### config.mk
export PLATFORM = asap7
export DESIGN_NAME = s2_frame_receiver
export DESIGN_NICKNAME = d
export VERILOG_FILES = /design/src/rtl/s2_frame_receiver_pkg.sv /design/src/rtl/s2_shift_in.sv /design/src/rtl/s2_frame_receiver.sv
export SDC_FILE = /design/constraint.sdc
export NUM_CORES = 1
export LEC_CHECK = 0
export BUFFER_PORTS_ARGS = -buffer_cell BUFx2_ASAP7_75t_R
export CAP_MARGIN = 20
export CORE_ASPECT_RATIO = 0.9
export CORE_MARGIN = 2.5
export CORE_UTILIZATION = 40
export CORNER = BC
export DETAILED_ROUTE_END_ITERATION = 6
export HOLD_SLACK_MARGIN = 6.0
export PLACE_DENSITY = 0.67
export SLEW_MARGIN = 20
export SYNTH_ARGS = -nofsm -noshare
export SYNTH_HDL_FRONTEND = slang
export SYNTH_SLANG_ARGS = --single-unit
### constraint.sdc
# times in ps, capacitances in fF
create_clock -name clk -period 290 [get_ports clk]
set_input_delay 43.5 -clock clk [delete_from_list [all_inputs] [get_ports clk]]
set_output_delay 43.5 -clock clk [all_outputs]
set_load 2 [all_outputs]
### src/rtl/s2_frame_receiver_pkg.sv
// Shared widths, frame geometry and FSM state encoding for the S2 frame receiver.
package s2_frame_receiver_pkg;

    localparam int unsigned ADDR_W     = 3;
    localparam int unsigned DATA_W     = 18;
    localparam int unsigned FRAME_LEN  = ADDR_W + DATA_W;
    localparam int unsigned NUM_FRAMES = 8;
    localparam int unsigned CNT_W      = 5;
    localparam int unsigned FCNT_W     = $clog2(NUM_FRAMES + 1);

    typedef enum logic [1:0] {
        IDLE  = 2'd0,
        SHIFT = 2'd1,
        DRAIN = 2'd2
    } state_t;

endpackage

### src/rtl/s2_shift_in.sv
// MSB-first serial-to-parallel shifter with bit counter; full flags that the next bit completes the frame.
module s2_shift_in
    import s2_frame_receiver_pkg::*;
(
    input  logic                 clk,
    input  logic                 rst,
    input  logic                 en,
    input  logic                 clr,
    input  logic                 sd,
    output logic                 full,
    output logic [FRAME_LEN-1:0] word
);

    logic [CNT_W-1:0] cnt;

    always_ff @(posedge clk or posedge rst) begin
        if (rst) begin
            word <= '0;
            cnt  <= '0;
            full <= 1'b0;
        end else if (clr) begin
            word <= '0;
            cnt  <= '0;
            full <= 1'b0;
        end else if (en) begin
            word <= {word[FRAME_LEN-2:0], sd};
            cnt  <= cnt + CNT_W'(1);
            // Registered look-ahead: set once FRAME_LEN-1 bits are held.
            full <= (cnt == CNT_W'(FRAME_LEN - 2));
        end
    end

endmodule

### src/rtl/s2_frame_receiver.sv
// Deserializes 21-bit sen/sd frames into RB2 word writes; flags short frames and completion of NUM_FRAMES commits.
module s2_frame_receiver
    import s2_frame_receiver_pkg::*;
(
    input  logic              clk,
    input  logic              rst,
    input  logic              sen,
    input  logic              sd,
    output logic              RB2_RW,
    output logic [ADDR_W-1:0] RB2_A,
    output logic [DATA_W-1:0] RB2_D,
    input  logic [DATA_W-1:0] RB2_Q,
    output logic              S2_done,
    output logic              frame_err
);

    state_t              state;
    logic [FCNT_W-1:0]   frame_cnt;
    logic                shift_en;
    logic                shift_clr;
    logic                full;
    logic [FRAME_LEN-1:0] word;
    logic                unused_sig;

    assign unused_sig = ^{RB2_Q, word[FRAME_LEN-1]};

    s2_shift_in u_shift_in (
        .clk  (clk),
        .rst  (rst),
        .en   (shift_en),
        .clr  (shift_clr),
        .sd   (sd),
        .full (full),
        .word (word)
    );

    // Shifter control: capture while sen is low, clear on commit or abort.
    always_comb begin
        shift_en  = 1'b0;
        shift_clr = 1'b0;
        case (state)
            IDLE:    shift_en = ~sen;
            SHIFT: begin
                if (sen || full) shift_clr = 1'b1;
                else             shift_en  = 1'b1;
            end
            default: ;
        endcase
    end

    always_ff @(posedge clk or posedge rst) begin
        if (rst) begin
            state     <= IDLE;
            frame_cnt <= '0;
            RB2_RW    <= 1'b1;
            RB2_A     <= '0;
            RB2_D     <= '0;
            S2_done   <= 1'b0;
            frame_err <= 1'b0;
        end else begin
            RB2_RW    <= 1'b1;
            frame_err <= 1'b0;
            if (!RB2_RW && frame_cnt == FCNT_W'(NUM_FRAMES)) S2_done <= 1'b1;
            case (state)
                IDLE: begin
                    if (!sen) state <= SHIFT;
                end
                SHIFT: begin
                    if (sen) begin
                        frame_err <= 1'b1;
                        state     <= IDLE;
                    end else if (full) begin
                        // Commit on the edge sampling the last bit, using the live sd.
                        RB2_RW <= 1'b0;
                        RB2_A  <= word[FRAME_LEN-2 -: ADDR_W];
                        RB2_D  <= {word[DATA_W-2:0], sd};
                        if (frame_cnt != FCNT_W'(NUM_FRAMES))
                            frame_cnt <= frame_cnt + FCNT_W'(1);
                        state  <= DRAIN;
                    end
                end
                DRAIN: begin
                    if (sen) state <= IDLE;
                end
                default: state <= IDLE;
            endcase
        end
    end

endmodule

==> results.toml, run 1 <==
[hold_path]
hp-start = "sd"
hold_end = "u_shift_in.word[0]"
hp-class = "primary input to flip-flop"
hold_depth = 3

[critical_path]
reg2reg_to = "u_shift_in.word[6]"
ff2ff_path_depth = 4
r2r_slack_ps = 77
end_kind = "flip-flop"
reg2reg_from = "state[1]"
required_ps = 318
cp_max_fo = 22
crit_path_start_kind = "flip-flop"
arrival_ps = 242
critPathKind = "flip-flop to flip-flop"

[timing]
rsz0062_at_grt = "false"
period_share = 0.736
setup_viol_count_final = 0
slew_headroom = 0.428
slew_viol_final = 0
skew_ps = 4.73
period_needed_ps = 213
final.setup.worst_slack_ps = 76.6
fmax_mhz = 4690
tightestPinTransition_ps = 183
finalHoldViolCount = 0
finalSetupTns_ps = 0

[finish]
drive_above_1_share = 0.271
final_nets = 306
n_antenna_cell = 0
fin_area_sq_um = 41.0
n_fill_cell = 428
synthToLayoutAreaGrowth_pct = 18.9

[yosys]
syn_inst = 200
synth_top_area_share = 0.615
ys_ff_latch = 56
synth_area_leaders = "DFFASRHQNx1 62%, OAI22x1 8.9%, OA21x2 7.1%, NAND2x1 6.1%, INVx1 4.1%"
synth.largest_area_cell = "DFFASRHQNx1"
synth_async_sr_flop_share = 1.00
synthFlopType = "DFFASRHQNx1"
synth_cell_types = 25
synthesis.area_sq_um = 34.5
yosysWarnings = 1
ys_seq_area_frac = 0.615
syn_avg_cell_area_sq_um = 0.173

[detailed_routing]
ant_nets = 0
routed_wl_um = 550
drt_iter0_markers = 58
viasPerCell = 5.73
remaining_drc_errors = 0
num_vias = 1983
wire_per_inst_um = 1.59
drt-pass1-iter-count = 2

[floorplan]
die_area_sq_um = 204
core_area_sq_um = 81.4
die_w_um = 14.8
fp-row-count = 31
io_pins = 46
initial_utilization = 0.424
die_h_um = 13.8

[placement]
pre_cts_ws_ps = 85.6
dpl.hpwl_um = 382
place.gp.congestion = 0.504
io_buffers = 27
place_area_sq_um = 40.3

[cts]
post-cts-setup-buffers = 0
tritoncts = "built"
clkSinkCount = 56
path_clk_slew_ps = 36
root_buffer = "BUFx2"
cts_resized = 0
clock_path_buffers = 2
clkLatencyLatePin_ps = 43
htree_levels = 2
cts-buffers-inserted = 5
holdBufCountCts = 0

[grt]
grt_usage = 0.0335
grt_overflow = 0
grt_max_degree = 57
grt_pass1_vias = 1903
grt_pass1_wl_um = 910

[power]
ir_drop_mv = 3.53
power_density_nw_per_um2 = 11200
p_total_w = 0.000460
p_leak_nw = 18.1

[run]
drv_cap = 0

[outcome]
status = "finished clean"
[metal layers]
layer / vias up / GRT usage / routed length, um
M4: 16 / 0.0172 / 47
M6: 0 / 0 / 0
M2: 1134 / 0.0753 / 224
M1: 757 / - / -
M3: 76 / 0.0651 / 269
M5: 0 / 0.00621 / 8
M7: - / 0 / 0
[registers in the layout, summed over array words and instances (netlist names)]
signal,count
S2_done,1
RB2_D,18
frame_err,1
u_shift_in.full,1
u_shift_in.word,20
state,2
RB2_RW,1
RB2_A,3
frame_cnt,4
u_shift_in.cnt,5
[worst max-delay path, stage by stage, from the launching register on]
cell and delay [ps]:
DFFASRHQNx1 55, INVx1 22, AO211x2 28, NAND2x1 58, OAI22x1 25
[area by class of cell]
type | instances | area [sq um] | share of cell area
sequential | 56 | 21.2 | 0.517
multi-input combinational | 99 | 10.9 | 0.265
tie | 56 | 2.45 | 0.0597
timing repair buffer | 31 | 2.38 | 0.0579
tap | 62 | 1.81 | 0.0441
inverter | 35 | 1.62 | 0.0394
clock buffer | 6 | 0.598 | 0.0146
clock inverter | 1 | 0.0875 | 0.00213
[where the power goes]
part           total [W]  internal [W]  switching (W)
Combinational  0.0000864     0.0000358      0.0000506
Clock           0.000140     0.0000498      0.0000900
Sequential      0.000234      0.000210      0.0000237
Total           0.000460      0.000296       0.000164
[synth_stat cells (all sizes together) (3+ instances only)]
library cell and count:
OR2 3, NAND2 24, OA21 24, OAI21 4, BUF 9, DFFASRHQN 56
OR3 3, INV 35, AND3 4, OAI22 21, AND2 4
[cells in the final DEF, fill, tap and decap left out, types with 2 or more instances in the layout]
cell type,synthesis,layout
NAND2x1,24,24
OR3x1,3,3
OR4x1,2,2
OAI22x1,21,21
AND3x1,4,4
TIEHIx1,1,56
BUFx3,2,3
BUFx2,6,32
INVx1,32,32
DFFASRHQNx1,56,56
INVx2,2,2
OAI21x1,4,4
OA211x2,2,2
XOR2x2,2,2
OR2x2,3,3
AND2x2,4,4
OA21x2,24,24
[worst max path at each step]
stage / from / end / cells past startpoint
detailed placement: state[1] / u_shift_in.word[19] / 4
CTS: state[1] / u_shift_in.word[19] / 4
global route: state[1] / u_shift_in.word[7] / 4
finish: state[1] / u_shift_in.word[6] / 4
floorplan: rst / RB2_RW / 1
global placement: state[1] / u_shift_in.word[19] / 4
[cells by family (layout without fill, tap and decap cells)]
logic type                after synthesis  in the layout  share of synthesized area
and+or+nand+nor                        43             43                      0.111
DFF                                    56             56                      0.615
AOI/OAI and AO/OA                      53             53                      0.189
other                                   1             56                    0.00127
xor gates and xnor gates                3              3                     0.0144
buffers and inverters                  44             73                     0.0689
[per-stage QoR]
step / cells / hold slack [ps] / util
2_1_floorplan: 255 / 39.1 / -
3_3_place_gp: 339 / 41.6 / 0.496
3_5_place_dp: 339 / 41.8 / 0.496
4_1_cts: 346 / 10.2 / 0.504
5_1_grt: 346 / 8.27 / 0.504
6_report: 346 / 11.0 / 0.504
Power figures use the tool's default switching activity.
==> run 2: changes to the inputs <==
==> constraint.sdc (replaced) <==
# times in ps, capacitances in fF
create_clock -name clk -period 220 [get_ports clk]
set_input_delay 33 -clock clk [delete_from_list [all_inputs] [get_ports clk]]
set_output_delay 33 -clock clk [all_outputs]
set_load 2 [all_outputs]
==> results.toml, run 2 (synthesis results as in run 1) <==
[finish]
reg_top3 = "u_shift_in.word x20, RB2_D x18, u_shift_in.cnt x5"
top_register = "u_shift_in.word"
synthToLayoutAreaGrowth_pct = 19.9
layout_common_cells = "56 x DFFASRHQNx1, 56 x TIEHIx1, 35 x BUFx2"
final_nets = 309
multi_input_area_sq_um = 10.9
n_antenna_cell = 0
drive_above_1_share = 0.281
regArea_sq_um = 21.2
largest_reg_flops = 20
n_fill_cell = 454

[timing]
finalHoldViolCount = 0
final.setup.worst_slack_ps = 34.7
fmax_mhz = 5400
period_share = 0.842
rsz0062_at_grt = "false"
finalSetupTns_ps = 0
skew_ps = 4.76
setup_viol_count_final = 0
slew_viol_final = 0
period_needed_ps = 185
slew_headroom = 0.674
tightestPinTransition_ps = 104

[cts]
cts_resized = 0
cts-buffers-inserted = 5
tritoncts = "built"
htree_levels = 2
clkLatencyLatePin_ps = 43
clock_path_buffers = 2
root_buffer = "BUFx2"
clkSinkCount = 56
path_clk_slew_ps = 36

[detailed_routing]
drt_iter0_markers = 51
routed_wl_um = 545
wire_per_inst_um = 1.56
viasPerCell = 5.73
ant_nets = 0
remaining_drc_errors = 0
drt-pass1-iter-count = 3
num_vias = 2007

[grt]
grt_usage = 0.0343
grt_overflow = 0
grt_pass1_wl_um = 935
grt_pass1_vias = 1851
grt_max_degree = 57

[power]
p_leak_nw = 18.4
power_density_nw_per_um2 = 14800
ir_drop_mv = 3.95

[placement]
place.gp.congestion = 0.501
pre_cts_ws_ps = 40.4
dpl.hpwl_um = 393
io_buffers = 27

[outcome]
status = "finished clean"

[critical_path]
required_ps = 250
cp_max_fo = 13
arrival_ps = 216
critPathKind = "flip-flop to flip-flop"
crit_path_start_kind = "flip-flop"
end_kind = "flip-flop"

[floorplan]
initial_utilization = 0.424
die_w_um = 14.8
io_pins = 46
fp-row-count = 31
core_area_sq_um = 81.4
die_area_sq_um = 204
die_h_um = 13.8

[run]
drv_cap = 0

[hold_path]
hp-class = "primary input to async pin"
## run 2: cell count changes in the layout (fill, tap and decap cells not counted)
cell and change:
BUFx2 +3, INVx3 +1, BUFx6f +1, INVx4 -1
## run 2: layout make-up
type / count / area share
flip-flops and latches: 56 / 0.513
multi-input cells: 99 / 0.263
repair buffers: 34 / 0.0645
tie cells: 56 / 0.0592
well taps: 62 / 0.0437
inverters: 35 / 0.0391
clock buffers: 7 / 0.0162
clock inverters: 1 / 0.00176
## run 2: path summary, 6_finish.rpt
check                                         from            endpoint  slack, ps  depth (start not counted)
worst max-delay path                      state[0]        frame_cnt[0]         35                          5
worst min-delay path                           rst             S2_done          1                          3
worst max register to register            state[0]        frame_cnt[0]         35                          5
worst min register to register  u_shift_in.word[4]  u_shift_in.word[5]         40                          1
max in group asynchronous                      rst           RB2_D[11]        178                          3
min in group clk                               sen           frame_err         13                          3
## run 2: stage by stage
step	instances	total power, W	hold slack, ps	utilization	instance area (sq um)
floorplan	255	0.000413	32.9	-	36.9
global placement	340	0.000431	41.4	0.498	40.5
detailed placement	340	0.000432	41.4	0.498	40.5
CTS	350	0.000616	8.46	0.509	41.4
global route	350	0.000635	6.23	0.509	41.4
finish	350	0.000611	1.15	0.509	41.4
## run 2: timing repair
| action | in CTS | in global routing |
|---|---|---|
| hold buffers | 2 | 0 |
| endpoints found under the hold margin | 3 | 0 |
| setup buffers | 0 | 0 |
## run 2: metal layers
layer,GRT usage,routed length [um]
M7,0,0
M6,0,0
M4,0.0164,44
M5,0.00524,7
M3,0.0651,271
M2,0.0805,221
## run 2: worst max-delay path, cell delays in order (launching register included)
cell and delay [ps]:
DFFASRHQNx1 56, INVx2 12, AND4x1 40, BUFx3 29, OA211x2 23, AO21x1 11
## run 2: power by group
part           leakage [nW]  total (W)  internal [W]  switching [W]
clock network         0.538   0.000188     0.0000707       0.000117
logic                  12.1   0.000116     0.0000485      0.0000670
registers              5.78   0.000308      0.000277      0.0000311
total                  18.4   0.000611      0.000396       0.000215
==> run 3: changes to the inputs <==
==> constraint.sdc (replaced) <==
# times in ps, capacitances in fF
create_clock -name clk -period 190 [get_ports clk]
set_input_delay 28.5 -clock clk [delete_from_list [all_inputs] [get_ports clk]]
set_output_delay 28.5 -clock clk [all_outputs]
set_load 2 [all_outputs]
==> results.toml, run 3 (synthesis results as in run 1) <==
[timing]
setup_viol_count_final = 0
tightestPinTransition_ps = 65.1
period_share = 0.946
skew_ps = 4.21
hold_slack_ps = 17.7
finalSetupTns_ps = 0
slew_viol_final = 0
slew_headroom = 0.797
rsz0062_at_grt = "false"
fmax_mhz = 5560
finalHoldViolCount = 0
period_needed_ps = 180

[finish]
top_register = "u_shift_in.word"
drive_above_1_share = 0.311
largest_reg_flops = 20
final_nets = 320
final_cells = 361
synthToLayoutAreaGrowth_pct = 22.4
layout_common_cells = "56 x DFFASRHQNx1, 56 x TIEHIx1, 40 x BUFx2"
n_antenna_cell = 0
reg_top3 = "u_shift_in.word x20, RB2_D x18, u_shift_in.cnt x5"

[critical_path]
cp_num_buf_inv = 3
reg2reg_from = "state[0]"
startpoint = "state[0]"
max_stage_delay_ps = 56
arrival_ps = 211
cp_slowest_cell = "DFFASRHQNx1"
path_cells = "INVx2 > AND4x2 > BUFx6f > BUFx3 > OA21x2"
critPathKind = "flip-flop to flip-flop"
required_ps = 221
cp_max_fo = 19
crit_path_start_kind = "flip-flop"
cpLargestDelayFamily = "flip-flops"
end_kind = "flip-flop"

[run]
drv_cap = 0

[floorplan]
io_pins = 46
initial_utilization = 0.424
core_area_sq_um = 81.4
die_area_sq_um = 204
die_w_um = 14.8
fp-row-count = 31
die_h_um = 13.8

[hold_path]
hp-class = "primary input to async pin"

[detailed_routing]
drt-pass1-iter-count = 3
drt_iter0_markers = 10
routed_wl_um = 555
wire_per_inst_um = 1.54
remaining_drc_errors = 0
viasPerCell = 5.68
ant_nets = 0
num_vias = 2049

[grt]
grt_pass1_wl_um = 941
grt_overflow = 0
grt_pass1_vias = 1931
grt_max_degree = 45
grt_usage = 0.0347

[cts]
clock_path_buffers = 2
cts-buffers-inserted = 5
clkLatencyLatePin_ps = 43
tritoncts = "built"
path_clk_slew_ps = 36
htree_levels = 2
clkSinkCount = 56
root_buffer = "BUFx2"

[outcome]
status = "finished clean"

[placement]
place.gp.congestion = 0.516
io_buffers = 27
dpl.hpwl_um = 404
dp_cells = 345

[power]
power_density_nw_per_um2 = 16700
p_leak_nw = 19.1
ir_drop_mv = 4.93
[run 3: worst paths after layout]
| kind | to | slack [ps] | cells past startpoint |
|---|---|---|---|
| worst max-delay path | RB2_D[4] | 10 | 5 |
| worst min-delay path | RB2_RW | 18 | 5 |
| worst max register to register | RB2_D[4] | 10 | 5 |
| worst min register to register | u_shift_in.word[12] | 41 | 1 |
| max in group asynchronous | u_shift_in.word[9] | 137 | 5 |
| min in group clk | frame_err | 19 | 4 |
[run 3: routing by layer]
metal / up-vias / track usage / wire length [um]
M1: 785 / - / -
M2: 1166 / 0.0800 / 232
M3: 79 / 0.0646 / 263
M4: 19 / 0.0166 / 45
M5: 0 / 0.00873 / 14
M6: 0 / 0 / 0
M7: - / 0 / 0
[run 3: tightest hold or removal path: cells and delay by family]
family	cells	cell delay, ps
buffers and inverters	5	59
[run 3: stage by stage]
step | power [W] | cell area [sq um] | utilization | worst slack [ps]
2_1_floorplan | 0.000478 | 36.9 | - | 12.9
3_3_place_gp | 0.000502 | 40.9 | 0.503 | 11.3
3_5_place_dp | 0.000503 | 40.9 | 0.503 | 10.5
4_1_cts | 0.000709 | 42.0 | 0.516 | 4.72
5_1_grt | 0.000733 | 42.2 | 0.519 | 5.21
6_report | 0.000706 | 42.2 | 0.519 | 10.2
[run 3: where the power goes]
| group | switching (W) | internal [W] |
|---|---|---|
| registers | 0.0000365 | 0.000321 |
| clock network | 0.000136 | 0.0000704 |
| logic | 0.0000801 | 0.0000622 |
[run 3: cell type report]
| cell class | count | area, sq um |
|---|---|---|
| clock buffer | 7 | 0.612 |
| clock inverter | 1 | 0.0875 |
| fill | 427 | 39.1 |
| inverter | 35 | 1.62 |
| multi-input combinational | 99 | 10.9 |
| sequential | 56 | 21.2 |
| tap | 62 | 1.81 |
| tie | 56 | 2.45 |
| timing repair buffer | 45 | 3.56 |
[run 3: what timing repair did]
| action | 4_1_cts | 5_1_grt |
|---|---|---|
| setup endpoints to repair | 0 | 2 |
| hold buffers | 5 | 2 |
| endpoints found under the hold margin | 16 | 2 |
| resized for setup | 0 | 1 |
| setup buffers | 0 | 1 |
